--- config.mk ---
export PLATFORM = asap7
export DESIGN_NAME = ldst_issue_ctrl
export DESIGN_NICKNAME = d
export VERILOG_FILES = /design/src/rtl/ldst_issue_ctrl.sv
export SDC_FILE = /design/constraint.sdc
export NUM_CORES = 1
export LEC_CHECK = 0
export BUFFER_PORTS_ARGS = -buffer_cell BUFx3_ASAP7_75t_R
export CELL_PAD_IN_SITES_DETAIL_PLACEMENT = 1
export CELL_PAD_IN_SITES_GLOBAL_PLACEMENT = 2
export CORE_MARGIN = 1.2
export CORE_UTILIZATION = 41
export CORNER = BC
export CTS_BUF_LIST = BUFx8_ASAP7_75t_R
export CTS_CLUSTER_DIAMETER = 40
export DETAILED_ROUTE_END_ITERATION = 16
export PLACE_DENSITY_LB_ADDON = 0.1
export SKIP_LAST_GASP = 1
export SLEW_MARGIN = 5
export SYNTH_ARGS = -nofsm -noshare
export SYNTH_HDL_FRONTEND = slang
export SYNTH_SLANG_ARGS = --single-unit
--- constraint.sdc ---
# times in ps, capacitances in fF
create_clock -name clk -period 760 [get_ports clk]
set_clock_uncertainty 15 [all_clocks]
set_input_delay 114 -clock clk [delete_from_list [all_inputs] [get_ports clk]]
set_output_delay 114 -clock clk [all_outputs]
set_load 0.5 [all_outputs]
--- src/rtl/ldst_issue_ctrl.sv ---
// Load/store issue controller: allocates reservation-station entries to the
// dispatch slots and keeps them in a program-order queue. Ops issue in order
// from the head of the queue. After a mispredict, killed entries are walked
// back off the tail of the queue.
module ldst_issue_ctrl #(
    parameter int ENT_NUM = 4,
    parameter int ENT_SEL = 2
) (
    input  logic               clk,
    input  logic               reset,
    input  logic               req1,
    input  logic               req2,
    output logic               alloc_ok,
    output logic               we1,
    output logic               we2,
    output logic [ENT_SEL-1:0] waddr1,
    output logic [ENT_SEL-1:0] waddr2,
    input  logic [ENT_NUM-1:0] busyvec,
    input  logic [ENT_NUM-1:0] ready,
    input  logic               prmiss,
    output logic               iss_valid,
    input  logic               iss_ready,
    output logic               clearbusy,
    output logic [ENT_SEL-1:0] issueaddr,
    output logic [ENT_SEL:0]   qcount
);

    typedef enum logic [0:0] {
        ST_RUN   = 1'b0,
        ST_FLUSH = 1'b1
    } state_e;

    localparam logic [ENT_SEL:0]   DEPTH   = (ENT_SEL+1)'(ENT_NUM);
    localparam logic [ENT_SEL-1:0] ONE_PTR = (ENT_SEL)'(1);
    localparam logic [ENT_SEL:0]   ONE_CNT = (ENT_SEL+1)'(1);

    state_e             state_r, state_nxt_s;
    logic [ENT_SEL-1:0] queue_r [ENT_NUM];
    logic [ENT_SEL-1:0] head_r, tail_r;
    logic [ENT_SEL:0]   count_r;
    logic [ENT_NUM-1:0] wpend_r, wpend_nxt_s;

    logic [ENT_NUM-1:0] free_s;
    logic [ENT_SEL:0]   free_cnt_s, need_s, space_s, push_cnt_s;
    logic [ENT_SEL-1:0] f0_s, f1_s, tail_m1_s, tail_p1_s, head_ent_s;
    logic               f0_found_s, f1_found_s;
    logic               run_s, grant_s, g_we1_s, g_we2_s, has_s;
    logic [ENT_SEL-1:0] g_wa1_s, g_wa2_s;
    logic               g_iss_s, g_clr_s, walk_s;

    // Free entries: not busy in the RS and not granted last cycle
    // (busyvec lags a grant by one cycle). Pick the two lowest and count them.
    always_comb begin
        free_s     = ~busyvec & ~wpend_r;
        f0_s       = '0;
        f1_s       = '0;
        f0_found_s = 1'b0;
        f1_found_s = 1'b0;
        free_cnt_s = '0;
        for (int i = 0; i < ENT_NUM; i++) begin
            free_cnt_s = free_cnt_s + (ENT_SEL+1)'(free_s[i]);
            if (free_s[i] && !f0_found_s) begin
                f0_s       = (ENT_SEL)'(i);
                f0_found_s = 1'b1;
            end else if (free_s[i] && !f1_found_s) begin
                f1_s       = (ENT_SEL)'(i);
                f1_found_s = 1'b1;
            end else begin
                f1_found_s = f1_found_s;
            end
        end
    end

    // Grant, issue and flush-walk decisions plus queue bookkeeping values.
    always_comb begin
        run_s      = (state_r == ST_RUN);
        need_s     = (ENT_SEL+1)'(req1) + (ENT_SEL+1)'(req2);
        space_s    = DEPTH - count_r;
        grant_s    = run_s && !prmiss && (free_cnt_s >= need_s) && (space_s >= need_s);
        g_we1_s    = req1 && grant_s;
        g_we2_s    = req2 && grant_s;
        g_wa1_s    = f0_s;
        g_wa2_s    = req1 ? f1_s : f0_s;
        has_s      = (count_r != '0);
        head_ent_s = queue_r[head_r];
        g_iss_s    = run_s && !prmiss && has_s && ready[head_ent_s];
        g_clr_s    = g_iss_s && iss_ready;
        tail_m1_s  = tail_r - ONE_PTR;
        tail_p1_s  = tail_r + (ENT_SEL)'(g_we1_s);
        walk_s     = !run_s && has_s && !busyvec[queue_r[tail_m1_s]];
        push_cnt_s = (ENT_SEL+1)'(g_we1_s) + (ENT_SEL+1)'(g_we2_s);
        wpend_nxt_s = '0;
        for (int i = 0; i < ENT_NUM; i++) begin
            wpend_nxt_s[i] = (g_we1_s && (g_wa1_s == (ENT_SEL)'(i))) ||
                             (g_we2_s && (g_wa2_s == (ENT_SEL)'(i)));
        end
    end

    // RUN/FLUSH next state: a mispredict starts (or prolongs) the walk.
    always_comb begin
        state_nxt_s = state_r;
        case (state_r)
            ST_RUN: begin
                if (prmiss) begin
                    state_nxt_s = ST_FLUSH;
                end else begin
                    state_nxt_s = ST_RUN;
                end
            end
            ST_FLUSH: begin
                if (walk_s || prmiss) begin
                    state_nxt_s = ST_FLUSH;
                end else begin
                    state_nxt_s = ST_RUN;
                end
            end
            default: state_nxt_s = ST_RUN;
        endcase
    end

    // Control state: pointers, occupancy, pending grants and FSM.
    always_ff @(posedge clk) begin
        if (!reset) begin
            state_r <= ST_RUN;
            head_r  <= '0;
            tail_r  <= '0;
            count_r <= '0;
            wpend_r <= '0;
        end else begin
            state_r <= state_nxt_s;
            wpend_r <= wpend_nxt_s;
            if (walk_s) begin
                tail_r  <= tail_m1_s;
                count_r <= count_r - ONE_CNT;
            end else begin
                tail_r  <= tail_r + push_cnt_s[ENT_SEL-1:0];
                count_r <= count_r + push_cnt_s - (ENT_SEL+1)'(g_clr_s);
            end
            head_r <= head_r + (ENT_SEL)'(g_clr_s);
        end
    end

    // Queue storage: slot 1 entry goes in first, slot 2 right behind it.
    always_ff @(posedge clk) begin
        if (reset && g_we1_s) begin
            queue_r[tail_r] <= g_wa1_s;
        end
        if (reset && g_we2_s) begin
            queue_r[tail_p1_s] <= g_wa2_s;
        end
    end

    // Outputs are forced to zero while reset is held low.
    always_comb begin
        if (!reset) begin
            alloc_ok  = 1'b0;
            we1       = 1'b0;
            we2       = 1'b0;
            waddr1    = '0;
            waddr2    = '0;
            iss_valid = 1'b0;
            clearbusy = 1'b0;
            issueaddr = '0;
            qcount    = '0;
        end else begin
            alloc_ok  = grant_s;
            we1       = g_we1_s;
            we2       = g_we2_s;
            waddr1    = g_wa1_s;
            waddr2    = g_wa2_s;
            iss_valid = g_iss_s;
            clearbusy = g_clr_s;
            issueaddr = has_s ? head_ent_s : '0;
            qcount    = count_r;
        end
    end

endmodule

* Word-level counts from Yosys, hierarchy flattened
Memories as Yosys holds them, arrays and structs flattened. A register that Yosys moved wholly into a read port is not among the register bits. Index checks and enable logic that the tools add are counted.
Cells by class: bitwise logic cells 4, add/subtract/negate cells 13, magnitude comparators 4, reductions and logical operators 40, muxes and demuxes 41, equal/unequal tests 6
Operators with widths (count):
- 2-bit 2-to-1 mux | 13
- 1-bit logical AND | 25
- 1-bit 2-to-1 mux | 23
- 2-bit equality test (second input constant) | 4
- 4-bit NOT | 2
- 1-bit logical NOT | 7
- 1-bit by 1-bit adder with 2-bit output | 3
- 3-bit by 2-bit greater-or-equal comparator with 1-bit output | 2
- 2-bit by 3-bit < comparator with 1-bit output (second input constant) | 2
- 3-bit 2-to-1 mux | 2
- 1-bit logical OR | 5
- 2-bit by 1-bit adder with 2-bit output | 2
- 4-bit AND | 1
- 1-bit binary-select mux with 2-bit select | 2
- 2-bit by 1-bit equality test with 1-bit output (second input constant) | 2
- 2-bit logical NOT | 2
- 2-bit by 1-bit adder with 3-bit output | 1
- 3-bit by 1-bit adder with 3-bit output | 1
- 3-bit by 2-bit adder with 3-bit output | 1
- 3-bit nonzero test | 1
- 3-bit by 1-bit subtractor with 3-bit output | 1
- 3-bit by 1-bit subtractor with 3-bit output (second input constant) | 1
- 3-bit subtractor (first input constant) | 1
- 2-bit adder | 1
- 3 further kinds | 3
Word-level totals: register bits 12, input bits 14, bits in writable memories 8, memories kept 1, output and inout bits 14
Memory list:
- queue_r | depth 4, width 2, read ports 2, clocked after Yosys merged registers in 1, write ports 2, line 38 | logic [ENT_SEL-1:0] queue_r [ENT_NUM];

* Longest topological paths before layout
word-level depth 18, gate-level depth with buffers 14, mapped depth without buffers 14

* Worst setup path before layout
No wires, ideal clock.
path type input port to output port, start point input port busyvec[0], end point output port we1, path slack 319.9 ps, stages on the path 9, required time 631.0 ps, arrival 311.1 ps, cell sequence INVx1 -> NAND2x1 -> INVx2 -> FAx1 -> INVx1 -> AND3x1 -> OA33x2 -> AND4x2 -> BUFx6f
On the way: cells in the longest elaborated chain, start to end 10
RTL lines:
- start, declared | line 18 | input logic [ENT_NUM-1:0] busyvec,
- 4-bit NOT | line 54 | free_s = ~busyvec & ~wpend_r;
- 4-bit AND | line 54
- 1-bit by 1-bit adder with 2-bit output | line 61 | free_cnt_s = free_cnt_s + (ENT_SEL+1)'(free_s[i]);
- 2-bit by 1-bit adder with 3-bit output | line 61
- 3-bit by 1-bit adder with 3-bit output | line 61
- 3-bit by 2-bit greater-or-equal comparator with 1-bit output | line 79 | grant_s = run_s && !prmiss && (free_cnt_s >= need_s) && (space_s >= need_s);
- 1-bit logical AND (2 in series) | line 79
- 1-bit logical AND | line 80 | g_we1_s = req1 && grant_s;
- 1-bit 2-to-1 mux | line 155 | if (!reset) begin
- end, declared | line 14 | output logic we1,
Every way passes these cells.

* Worst setup path in the final report
Ends and elaborated chain as after synthesis.

==> results list <==
- The run finished with clean final reports.
- The congestion estimate from routability-driven global placement came to 0.551.
- Via count of the first global-routing pass: 2272
* Critical path required time: 631 ps
* Wire length on M4: 35 um
* Fin nets: 287
- Fraction of registers with async set/reset: 0
- Overall track demand over capacity in global routing: 0.0724
- The first global-routing pass estimated 1070 um of wire.
- Clock-pin slew was measured on the worst setup and hold paths at 13 ps.
- Clock latency on the worst-skew pair: 35 ps
- Counting every net in the synthesized netlist gives 267.
- Die width: 10.8 um
- Synthesized instance count: 251
* Post-Place Worst Slack: 277 ps
* Ratio of routed vias to standard cells: 6.95
* Setup_tns: 0 ps
- Worst path arrival time: 354 ps
- In this run, the number of DRC markers left after iteration 0 of detailed routing was 31.
- Counting instances in the post-synthesis netlist gives the leading cell types as 33 x AND2x2, 21 x INVx1, 20 x DFFHQNx1.
- Mapped cell area: 28.9 um2
- The path class of the tightest hold or removal check is register to register.
- Summing all multi-input logic gate instances after layout gives 20.7 um2.
- Setup violations remaining at the end of the flow were counted as 0.
- Across all register-to-register paths, the minimum setup slack is 403 ps.
- In this run the count of I/O pins placed on the die edge is 28.
- Minimum setup slack in the final design: 277 ps
- For this run, the number of Yosys warnings is 1.
* Leftover overflow at the end of global routing: 0
- Buffers plus inverters on the worst setup path: 5
* Clock period minus final worst setup slack: 483 ps
- CP delay by family, top: simple AND/OR/NAND/NOR gates
* Leakage: 21.7 nW
- Buffer count from post-CTS setup fixing: 0
* Detailed-router iteration count before antenna repair: 4
- The most used flip-flop cell after synthesis is DFFHQNx1.
- Measured slew at the worst slew-check pin: 88.5 ps
- Placement Rows: 30
* Maximum fanout along the worst path: 14
- Bufs on Longest Clock Path: 2
- HPWL after detailed placement: 526 um
- A synthesized cell averages 0.115 um2.
- Portion of the post-synthesis area used by sequential elements: 0.202
- The number of clock buffers added by TritonCTS is 3.
- Counting the fill cells in the layout gives 474.
* Critical-path top delay cell: FAx1
- After detailed routing, the wire length on M2 is 286 um.
* Count of H-tree levels built during CTS: 1
* Post-route DRC violation count: 0
- Of the cells placed in the final design, the portion with a size suffix greater than 1 is 0.448.
- RSZ-0062 raised after global routing: no
- Routed signal wires occupy layers up through M5.
* Slowest Stage Delay on Critical Path: 52 ps
- The core region is 67.4 um2.
- The die covers 117 um2.
- The tree built by TritonCTS fans out to 20 sinks.
- Number of hold buffers added after cts: 0
* Sequential cell area: 5.83 um2
- The worst setup path is of the input port to output port kind.
* Ordered cell list for the critical path: BUFx3 > INVx1 > NAND2x1 > INVx2 > FAx1 > INVx1 > AND3x1 > OA33x2 > AND4x2 > BUFx3
- The initial utilization of the core area, before any placement, comes to 0.429.
* Total via count in the routed design: 2295
- Die height: 10.8 um
* Proportion of netlist area held by the largest area contributor: 0.202
* CP endpoint kind: output port
- Wire length after detailed routing: 664 um
- The final number of hold-violating endpoints came to 0.
* Startpoint Class: input port
- In this run the power density over the cells is 8520 nW/um2.
* Slew Limit Headroom: 0.723
- Top-count cell post-synth: AND2x2
* Count of instances resized after the clock tree is built: 0
- Counting flops and latches in the post-synthesis netlist gives 20.
* Fin crit share: 0.636
- Routed wire per std cell: 2.01 um
- Relative to the synthesized area, the layout overhead comes to 12.7%.
- Once detail routing completed, the nets flagged for antenna violations numbered 0.
- Entering global routing, the biggest net connects 26 pins.
- The synthesized design spends more area on one cell type than any other, namely DFFHQNx1.
* Total power: 0.000278 W
* IR Drop Worst-Case VDD: 1.67 mV
- Cell types with the largest area share after synthesis: DFFHQNx1 20%, AND2x2 10%, OA211x2 5.6%
- Summed over all nets, wire length on M3 after detailed routing comes to 330 um.
* Antenna diodes: 0
* TritonCTS clock tree: built
* Number of max-cap violations: 0
* Port Buf Inserts: 27
- Count of different cell masters after synthesis: 35
- Max Clock Freq: 2.07 GHz
- CTS placed an instance of BUFx8 at the clock tree root.
- The total count of max-transition violations in the final report was 0.
power by group:
part | leakage [nW] | internal (W) | switching [W]
sequential | 3.15 | 0.0000631 | 0.0000235
combinational | 17.9 | 0.0000846 | 0.0000686
clock | 0.609 | 0.0000238 | 0.0000139
layout by cell type, fill, tap and decap left out, types with 5 or more instances in the layout:
| master | synthesis | routed |
|---|---|---|
| XNOR2x2 | 6 | 6 |
| NOR2x1 | 13 | 13 |
| AND2x2 | 33 | 33 |
| NAND2x1 | 18 | 18 |
| AND3x1 | 18 | 18 |
| OR3x1 | 9 | 9 |
| OR4x1 | 6 | 6 |
| AND4x1 | 8 | 8 |
| INVx1 | 21 | 21 |
| INVx2 | 5 | 5 |
| AO21x1 | 13 | 13 |
| BUFx3 | 4 | 27 |
| OA21x2 | 14 | 14 |
| OA211x2 | 14 | 14 |
| DFFHQNx1 | 20 | 20 |
| AOI21x1 | 6 | 6 |
final cells by class:
type | instances | area share
Multi-Input combinational cell | 193 | 0.636
Clock buffer | 4 | 0.0215
Sequential cell | 20 | 0.179
Inverter | 26 | 0.0371
Timing Repair Buffer | 27 | 0.0725
Tap cell | 60 | 0.0537
path summary, 6_finish.rpt:
check,startpoint,end,cells past startpoint
worst max register to register,wpend_r[0],count_r[2],13
worst min-delay path,queue_r[0][1],queue_r[0][1],2
worst max-delay path,busyvec[0],we1,10
worst min register to register,queue_r[0][1],queue_r[0][1],2
sequential cells by signal, summed over array words and instances (netlist names):
register	flops
queue_r	8
tail_r	2
state_r	1
wpend_r	4
count_r	3
head_r	2
worst register-to-register path: stages, from the launching register on:
cell,delay [ps]
DFFHQNx1,36
NAND2x1,24
INVx2,20
FAx1,53
INVx1,12
AND3x1,22
OA33x2,29
AND2x2,22
AND3x1,20
NOR2x1,10
FAx1,19
XOR2x2,30
XNOR2x2,24
OA211x2,21
cell families (layout without fill, tap and decap cells):
family	count (synthesis)	in the layout	share of synthesized area
buffers and inverters	38	57	0.0817
AND/OR/NAND/NOR	114	114	0.360
XOR/XNOR	8	8	0.0444
adder cells (fa/ha/maj)	2	2	0.0141
AO/OA/AOI/OAI	69	69	0.298
flip-flops	20	20	0.202
per-stage QoR:
| step | hold WS [ps] | area, um2 | utilization | std cells |
|---|---|---|---|---|
| finish | 41.8 | 32.6 | 0.484 | 330 |
| global route | 44.2 | 32.6 | 0.484 | 330 |
| CTS | 42.7 | 32.6 | 0.484 | 330 |
| detailed placement | 42.0 | 31.9 | 0.473 | 326 |
| global placement | 41.3 | 31.9 | 0.473 | 326 |
| floorplan | 39.6 | 28.9 | - | 251 |
layer usage:
layer | GRT usage | up-vias
M1 | - | 929
M2 | 0.165 | 1272
M3 | 0.153 | 76
M4 | 0.0170 | 18
M5 | 0.0125 | 0
M6 | 0 | 0
M7 | 0 | -
No activity file was read; power rests on OpenSTA's default activity.
